`src/rtl/dsp_mac_ctrl_if.sv`:
```
// Operand stream, slice drive/return and result channels of the MAC sequencer.
// master = sequencer side, slave = producer/consumer/slice side.
interface dsp_mac_ctrl_if #(
    parameter int CNT_W = 8
);
    logic                    op_valid;
    logic                    op_ready;
    logic signed [17:0]      op_a;
    logic signed [17:0]      op_b;
    logic                    op_last;

    logic signed [17:0]      DSP_A;
    logic signed [17:0]      DSP_B;
    logic        [7:0]       DSP_OPMODE;
    logic signed [47:0]      DSP_P;

    logic                    res_valid;
    logic                    res_ready;
    logic signed [47:0]      res_data;
    logic        [CNT_W-1:0] res_count;
    logic                    res_sat;

    modport master (
        input  op_valid, op_a, op_b, op_last, DSP_P, res_ready,
        output op_ready, DSP_A, DSP_B, DSP_OPMODE, res_valid, res_data, res_count, res_sat
    );

    modport slave (
        output op_valid, op_a, op_b, op_last, DSP_P, res_ready,
        input  op_ready, DSP_A, DSP_B, DSP_OPMODE, res_valid, res_data, res_count, res_sat
    );
endinterface

```
`src/rtl/dsp_mac_ctrl.sv`:
```
// MAC sequencer driving a DSP48A1 slice; result valid LATENCY+1 edges after the last beat.
// op_ready drops in DRAIN/RESULT, so operand beats stall until the result is taken.
module dsp_mac_ctrl #(
    parameter int LATENCY = 1,
    parameter int CNT_W   = 8
) (
    input  logic             CLK,
    input  logic             RST,
    dsp_mac_ctrl_if.master   bus
);
    typedef enum logic [1:0] {IDLE, ACCUM, DRAIN, RESULT} state_t;

    localparam logic [7:0] OP_FIRST = 8'h01;
    localparam logic [7:0] OP_ACC   = 8'h09;
    localparam logic [7:0] OP_HOLD  = 8'h08;
    localparam logic [7:0] OP_CLR   = 8'h00;

    state_t             state, state_nxt;
    logic               accept;
    logic [2:0]         drain_cnt;
    logic [CNT_W-1:0]   beat_cnt;
    logic               beat_sat;

    logic signed [17:0] dsp_a_q, dsp_b_q, dsp_a_nxt, dsp_b_nxt;
    logic [7:0]         dsp_op_q, dsp_op_nxt;

    logic               res_valid_q;
    logic signed [47:0] res_data_q;
    logic [CNT_W-1:0]   res_count_q;
    logic               res_sat_q;

    assign bus.op_ready   = !RST && (state == IDLE || state == ACCUM);
    assign accept         = bus.op_valid && bus.op_ready;

    assign bus.DSP_A      = dsp_a_q;
    assign bus.DSP_B      = dsp_b_q;
    assign bus.DSP_OPMODE = dsp_op_q;
    assign bus.res_valid  = res_valid_q;
    assign bus.res_data   = res_data_q;
    assign bus.res_count  = res_count_q;
    assign bus.res_sat    = res_sat_q;

    always_comb begin
        state_nxt  = state;
        dsp_a_nxt  = '0;
        dsp_b_nxt  = '0;
        dsp_op_nxt = (state == IDLE) ? OP_CLR : OP_HOLD;

        if (accept) begin
            dsp_a_nxt  = bus.op_a;
            dsp_b_nxt  = bus.op_b;
            dsp_op_nxt = (state == IDLE) ? OP_FIRST : OP_ACC;
        end

        case (state)
            IDLE:    if (accept) state_nxt = bus.op_last ? DRAIN : ACCUM;
            ACCUM:   if (accept && bus.op_last) state_nxt = DRAIN;
            DRAIN:   if (drain_cnt == 3'd0) state_nxt = RESULT;
            RESULT:  if (bus.res_ready) state_nxt = IDLE;
            default: state_nxt = IDLE;
        endcase
    end

    always_ff @(posedge CLK) begin
        if (RST) begin
            state       <= IDLE;
            dsp_a_q     <= '0;
            dsp_b_q     <= '0;
            dsp_op_q    <= OP_CLR;
            drain_cnt   <= '0;
            beat_cnt    <= '0;
            beat_sat    <= 1'b0;
            res_valid_q <= 1'b0;
            res_data_q  <= '0;
            res_count_q <= '0;
            res_sat_q   <= 1'b0;
        end else begin
            state    <= state_nxt;
            dsp_a_q  <= dsp_a_nxt;
            dsp_b_q  <= dsp_b_nxt;
            dsp_op_q <= dsp_op_nxt;

            // Counts down once per edge in DRAIN; capture fires on the edge it reads zero.
            if (accept && bus.op_last) begin
                drain_cnt <= 3'(LATENCY);
            end else if (state == DRAIN && drain_cnt != 3'd0) begin
                drain_cnt <= drain_cnt - 3'd1;
            end

            if (accept) begin
                if (state == IDLE) begin
                    beat_cnt <= CNT_W'(1);
                    beat_sat <= 1'b0;
                end else if (&beat_cnt) begin
                    beat_sat <= 1'b1;
                end else begin
                    beat_cnt <= beat_cnt + CNT_W'(1);
                end
            end

            if (state == DRAIN && drain_cnt == 3'd0) begin
                res_valid_q <= 1'b1;
                res_data_q  <= bus.DSP_P;
                res_count_q <= beat_cnt;
                res_sat_q   <= beat_sat;
            end else if (state == RESULT && bus.res_ready) begin
                res_valid_q <= 1'b0;
            end
        end
    end
endmodule

```
`src/flat_wrapper.sv`:
```
// flat-port wrapper written by rule: the top's interface ports become plain ports
module dsp_mac_ctrl_flat 
#(
    parameter int LATENCY = 1,
    parameter int CNT_W   = 8
)
  (CLK, RST, bus_op_valid, bus_op_a, bus_op_b, bus_op_last, bus_DSP_P, bus_res_ready, bus_op_ready, bus_DSP_A, bus_DSP_B, bus_DSP_OPMODE, bus_res_valid, bus_res_data, bus_res_count, bus_res_sat);
  dsp_mac_ctrl_if #(.CNT_W(CNT_W)) bus_i ();
  input  logic CLK;
  input  logic RST;
  input wire logic [$bits(bus_i.op_valid)-1:0] bus_op_valid;
  input wire logic [$bits(bus_i.op_a)-1:0] bus_op_a;
  input wire logic [$bits(bus_i.op_b)-1:0] bus_op_b;
  input wire logic [$bits(bus_i.op_last)-1:0] bus_op_last;
  input wire logic [$bits(bus_i.DSP_P)-1:0] bus_DSP_P;
  input wire logic [$bits(bus_i.res_ready)-1:0] bus_res_ready;
  output wire logic [$bits(bus_i.op_ready)-1:0] bus_op_ready;
  output wire logic [$bits(bus_i.DSP_A)-1:0] bus_DSP_A;
  output wire logic [$bits(bus_i.DSP_B)-1:0] bus_DSP_B;
  output wire logic [$bits(bus_i.DSP_OPMODE)-1:0] bus_DSP_OPMODE;
  output wire logic [$bits(bus_i.res_valid)-1:0] bus_res_valid;
  output wire logic [$bits(bus_i.res_data)-1:0] bus_res_data;
  output wire logic [$bits(bus_i.res_count)-1:0] bus_res_count;
  output wire logic [$bits(bus_i.res_sat)-1:0] bus_res_sat;
  assign bus_i.op_valid = bus_op_valid;
  assign bus_i.op_a = bus_op_a;
  assign bus_i.op_b = bus_op_b;
  assign bus_i.op_last = bus_op_last;
  assign bus_i.DSP_P = bus_DSP_P;
  assign bus_i.res_ready = bus_res_ready;
  assign bus_op_ready = bus_i.op_ready;
  assign bus_DSP_A = bus_i.DSP_A;
  assign bus_DSP_B = bus_i.DSP_B;
  assign bus_DSP_OPMODE = bus_i.DSP_OPMODE;
  assign bus_res_valid = bus_i.res_valid;
  assign bus_res_data = bus_i.res_data;
  assign bus_res_count = bus_i.res_count;
  assign bus_res_sat = bus_i.res_sat;
  dsp_mac_ctrl #(.LATENCY(LATENCY), .CNT_W(CNT_W)) u_core (.CLK(CLK), .RST(RST), .bus(bus_i));
endmodule
```
`config.mk`:
```
export PLATFORM = asap7
export DESIGN_NAME = dsp_mac_ctrl_flat
export DESIGN_NICKNAME = d
export VERILOG_FILES = /design/src/rtl/dsp_mac_ctrl_if.sv /design/src/rtl/dsp_mac_ctrl.sv /design/src/flat_wrapper.sv
export SDC_FILE = /design/constraint.sdc
export NUM_CORES = 1
export LEC_CHECK = 0
export BUFFER_PORTS_ARGS = -buffer_cell BUFx2_ASAP7_75t_R
export CAP_MARGIN = 10
export CORE_ASPECT_RATIO = 0.8
export CORE_MARGIN = 1.2
export CORE_UTILIZATION = 54
export CORNER = BC
export DETAILED_ROUTE_END_ITERATION = 6
export PLACE_DENSITY_LB_ADDON = 0.1
export SLEW_MARGIN = 0
export SYNTH_ARGS = -nofsm -noshare
export SYNTH_HDL_FRONTEND = slang
export SYNTH_SLANG_ARGS = --single-unit
```
`constraint.sdc`:
```
# times in ps, capacitances in fF
create_clock -name CLK -period 330 [get_ports CLK]
set_clock_uncertainty 15 [all_clocks]
set_input_delay 66 -clock CLK [delete_from_list [all_inputs] [get_ports CLK]]
set_output_delay 66 -clock CLK [all_outputs]
set_load 5 [all_outputs]
```
-- Yosys cells after proc, flatten, opt, wreduce, memory -nomap -nowiden
Index checks and enable logic that the tools add are counted.
- $add $sub $neg: 2
- multiplexer cells: 17
- reductions and logical operators: 20
- bitwise operators: 1
- eq/ne operators: 8
- operator list (kind ; number):
    2-to-1 mux 8 bit ; 3
    2-to-1 mux 2 bit ; 5
    adder 8 x 1 -> 8 bit, second input constant ; 1
    2-to-1 mux 4 bit ; 2
    one-hot mux 2 bit (4 select lines) ; 1
    AND reduction 8 bit ; 1
    logical AND 1 bit ; 6
    2-to-1 mux 1 bit ; 6
    != test 2 x 1 -> 1 bit, second input constant ; 3
    nonzero test 2 bit ; 3
    equality test 2 bit, second input constant ; 2
    != test 2 bit, second input constant ; 2
    AND reduction 2 bit ; 2
    AND reduction 4 bit ; 1
    OR reduction 2 bit ; 2
    zero test 3 bit ; 1
    nonzero test 3 bit ; 1
    subtractor 3 x 1 -> 3 bit, second input constant ; 1
    equality test 2 x 1 -> 1 bit, second input constant ; 1
    zero test 2 bit ; 1
    zero test 1 bit ; 1
    logical OR 1 bit ; 1
    NOT 1 bit ; 1
- flip-flop bits (word level): 116

-- Logic depth before layout (Yosys ltp)
- depth in word-level cells: 7
- mapped depth: 7
- depth with buffers taken out: 5

-- Worst setup path after synthesis
OpenSTA, ideal clock, no wires.
- kind: input to output
- from: input port RST
- to: output port bus_op_ready
- arrival: 147.3 ps
- slack: 101.7 ps
- data required time: 249.0 ps
- stages: 4
- path through: INVx1 -> BUFx2 -> BUFx2 -> AND2x2
- word-level cells in the longest chain between the ends: 2
- RTL lines (element ; RTL line ; source):
    start, declared ; flat_wrapper.sv:10 ; input logic RST;
    zero test 1 bit ; dsp_mac_ctrl.sv:32 ; assign bus.op_ready = !RST && (state == IDLE || state == ACCUM);
    logical AND 1 bit ; dsp_mac_ctrl.sv:32 ;
    end, declared ; flat_wrapper.sv:17 ; output wire logic [$bits(bus_i.op_ready)-1:0] bus_op_ready;
Every way passes these cells.

-- Worst setup path in the final report
- from: register u_core.state[0]
- to: register u_core.res_data_q[44] (netlist: u_core.bus.res_data[44])
- word-level cells in the longest chain between the ends: 2
- RTL lines (element ; RTL line ; source):
    start, declared ; dsp_mac_ctrl.sv:18 ; state_t state, state_nxt;
    start signal, assigned ; dsp_mac_ctrl.sv:78 ; state <= state_nxt;
    equality test 2 bit ; dsp_mac_ctrl.sv:101 ; if (state == DRAIN && drain_cnt == 3'd0) begin
    logical AND 1 bit ; dsp_mac_ctrl.sv:101 ;
    end signal, assigned ; dsp_mac_ctrl.sv:103 ; res_data_q <= bus.DSP_P;
    end, declared ; dsp_mac_ctrl.sv:28 ; logic signed [47:0] res_data_q;
Every way passes these cells.
A chain may end at the register's enable or synchronous reset.

==> results.md <==
- Multi-input gate area: 21.5 sq um
- CTS tree: done
- Switching part of the total: 0.282
- Startpoint Class: register
- H-Tree Depth: 3
- Rel. slew slack: 0.430
- M3 usage: 0.147
- Leak Pwr: 49.3 nW
- Setup ws final: 78.2 ps
- Final Hold Fails: 0
- Worst EP required: 363 ps
- Sink Count: 110
- Worst hold endpoint: u_core.bus.DSP_A[13]
- Main combinational cell family by area after synthesis: simple AND/OR/NAND/NOR gates
- Endpoints failing setup: 0
- Simple-gate share of the synthesized area: 0.195
- Core ar.: 109 sq um
- RR Startpoint: u_core.state[0]
- Mapped Area: 61.4 sq um
- Fillers: 606
- Worst Path Arrival: 285 ps
- Asr flop ratio synth: 0
- Top FF cell, synth: DFFHQNx1
- Max Slew Vio Count: 0
- Worst-Skew Late Latency: 49 ps
- Sequential Area: 32.1 sq um
- Crit Path Max Fanout: 58
- Worst reg2reg path depth: 4
- Hold depth: 2
- #FFs+latches synth: 110
- WL final: 1220 microns
- Share of cells above drive strength 1: 0.569
- Gr busiest metal: M2
- Non-filler instance count after layout: 710
- Pint: 0.000736 W
- Via/cell ratio: 6.11
- Setup repair bufs after CTS: 0
- Die Area: 171 sq um
- Gates resized, CTS repair: 0
- Initial Util: 0.563
- P_sw: 0.000289 W
- Hpwl dp: 921 microns
- Unrepaired setup endpoints after global routing: false
- Clock Power Share: 0.261
- Combinational share of power: 0.198
- Clock buffer depth: 2
- First-pass GRT wire length: 1910 microns
- CTS Buf Count: 9
- Worst Tran Pin Value: 182 ps
- Antenna Cells: 0
- # hold bufs at CTS: 0
- Die Height: 11.9 microns
- Via count: 4336
- Vias in the first global route: 4274
- Final TNS setup: 0 ps
- Largest net degree at the start of global routing: 59
- Area delta synth->final: 23.8%
- Gate count of the mapped netlist: 467
- Final worst path period share: 0.763
- Slowest stage cell, crit path: DFFHQNx1
- Min Tclk post-route: 252 ps
- M2 usage: 0.182
- Share of total power in sequential cells: 0.541
- Crit-path cells: INVx3 -> OR3x2 -> OR2x2 -> OA211x2
- Status: finished clean
- CTS clock-pin slew for the worst setup and hold paths: 23 ps
- Critical path class: register to register
- Ys Warns: 1
- DR WL/cell: 1.71 microns
- Top-Level Pins: 192
- Pwr Total: 0.00103 W
- DRT antenna net count: 0
- Min-delay src: bus_op_a[13]
- Max_cap viols: 0
- Gr ovfl total: 0
- Max rail drop VDD: 4.21 mV
- Num rows: 34
- Mean Syn Cell Area: 0.132 sq um
- GRT M4 Usage: 0.0475
- Clk root buf: BUFx4
- Count of cell types in the netlist: 29
- Area share of fa/ha/maj cells after synthesis: 0
- Xor/xnor share of the synthesized area: 0
- CP max stage delay: 63 ps
- Fmax: 3.97 GHz
- Reg2Reg Setup Slack: 78 ps
- Post-layout util: 0.697
- Place WS: 87.4 ps
- Compound-Gate Fraction of Synth Area: 0.154
- Final net count: 727
- Post-route DRC violation count: 0
- Overall routing resource usage: 0.0863
- Placed insts: 695
- DR pass1 iterations: 4
- I/O Buffers: 185
- Type of the worst min-delay path: input port to register
- Chip Width: 14.3 microns
- Pwr Density: 13500 nW/um^2
- Kind of cell adding the most delay to the critical path: simple AND/OR/NAND/NOR gates
- GP Congestion: 0.574
- Register area share after synthesis: 0.522
- Iter 0 DRT Violations: 80
- Critical R2R Capture: u_core.bus.res_data[44]
- Crit. End Element: register
- Buffer and inverter count on the worst path: 1
[worst max path at each step]
stage                     cells after the start             from                 endpoint
final                                         4  u_core.state[0]  u_core.bus.res_data[44]
after global routing                          4  u_core.state[0]  u_core.bus.res_data[45]
after CTS                                     4              RST             bus_op_ready
after detailed placement                      6     bus_op_valid       u_core.beat_cnt[5]
after global placement                        6     bus_op_valid       u_core.beat_cnt[5]
after floorplan                               4              RST             bus_op_ready
[kinds of logic (layout without fill, tap and decap cells)]
kind of cell,Yosys count,after routing
and+or+nand+nor,132,132
buffers and inverters,142,312
DFF,110,110
other,1,6
AOI/OAI and AO/OA,82,82
[worst register-to-register path: cells and delay by family, from the launching register on]
kind,cells,stage delay (ps)
AOI/OAI and AO/OA,1,26
buffers and inverters,1,13
DFF,1,63
and+or+nand+nor,2,134
[power by group through the flow]
stage / clock (W) / sequential [W] / combinational, W
detailed placement: 0 / 0.000575 / 0.000203
finish: 0.000268 / 0.000555 / 0.000203
CTS: 0.000273 / 0.000555 / 0.000204
global placement: 0 / 0.000575 / 0.000202
global route: 0.000286 / 0.000556 / 0.000211
floorplan: 0 / 0.000572 / 0.000150
[synthesized netlist by cell type, types with 2 or more instances]
master,n,area share
AND3x1,2,0.0028
OR3x1,4,0.0057
DFFHQNx1,110,0.52
INVx1,106,0.075
OR5x1,2,0.0038
OR3x2,2,0.0033
OA211x2,61,0.12
OR4x1,6,0.010
AND5x1,2,0.0038
BUFx3,6,0.0085
AND4x1,5,0.0083
AOI221x1,2,0.0066
BUFx6f,3,0.0071
NAND2x1,15,0.021
OA21x2,7,0.012
NOR2x1,3,0.0043
BUFx4f,2,0.0038
INVx3,2,0.0024
BUFx2,21,0.025
AO21x1,5,0.0071
AOI21x1,6,0.011
AND2x2,40,0.057
OR2x2,49,0.070
[final cells by class]
type                       count  share of cell area
clock inverter                 4             0.00479
clock buffer                  11              0.0167
sequential                   110               0.422
multi-input combinational    214               0.283
tap                           68              0.0261
inverter                     109              0.0637
timing repair buffer         188               0.181
tie                            6             0.00345
[cells in the final DEF, fill, tap and decap left out, types with 2 or more instances in the layout]
master    count
OR3x1         4
OR4x1         6
DFFHQNx1    110
NOR2x1        3
BUFx3         3
AND2x2       40
AND3x1        2
TIELOx1       6
BUFx2       185
OR2x2        49
BUFx4         9
OA21x2        7
OA211x2      61
AND4x1        5
AND5x1        2
INVx1       106
AO21x1        5
NAND2x1      15
AOI21x1       6
OR3x2         2
OR5x1         2
INVx3         4
AOI221x1      2
[registers in the layout, indices dropped and copies added (netlist names)]
register and count:
u_core.beat_cnt 8, u_core.beat_sat 1, u_core.bus.DSP_A 18, u_core.bus.DSP_B 18
u_core.bus.DSP_OPMODE 2, u_core.bus.res_count 8, u_core.bus.res_data 48, u_core.bus.res_sat 1
u_core.bus.res_valid 1, u_core.drain_cnt 3, u_core.state 2
[metal layers]
metal  wire (microns)  vias to the layer above  part of all wire
M2                459                     2121              0.38
M3                475                      308              0.39
M6                  0                        0                 0
M5                134                        0              0.11
M1                  -                     1789                 -
M4                146                      118              0.12
M7                  0                        -                 0
[metrics by stage]
stage	instance area, sq um	hold WS (ps)
5_1_grt	76.0	8.39
3_5_place_dp	74.4	22.8
3_3_place_gp	74.4	23.0
4_1_cts	76.0	10.5
6_report	76.0	11.6
2_1_floorplan	61.7	21.8
Power figures use the tool's default switching activity.
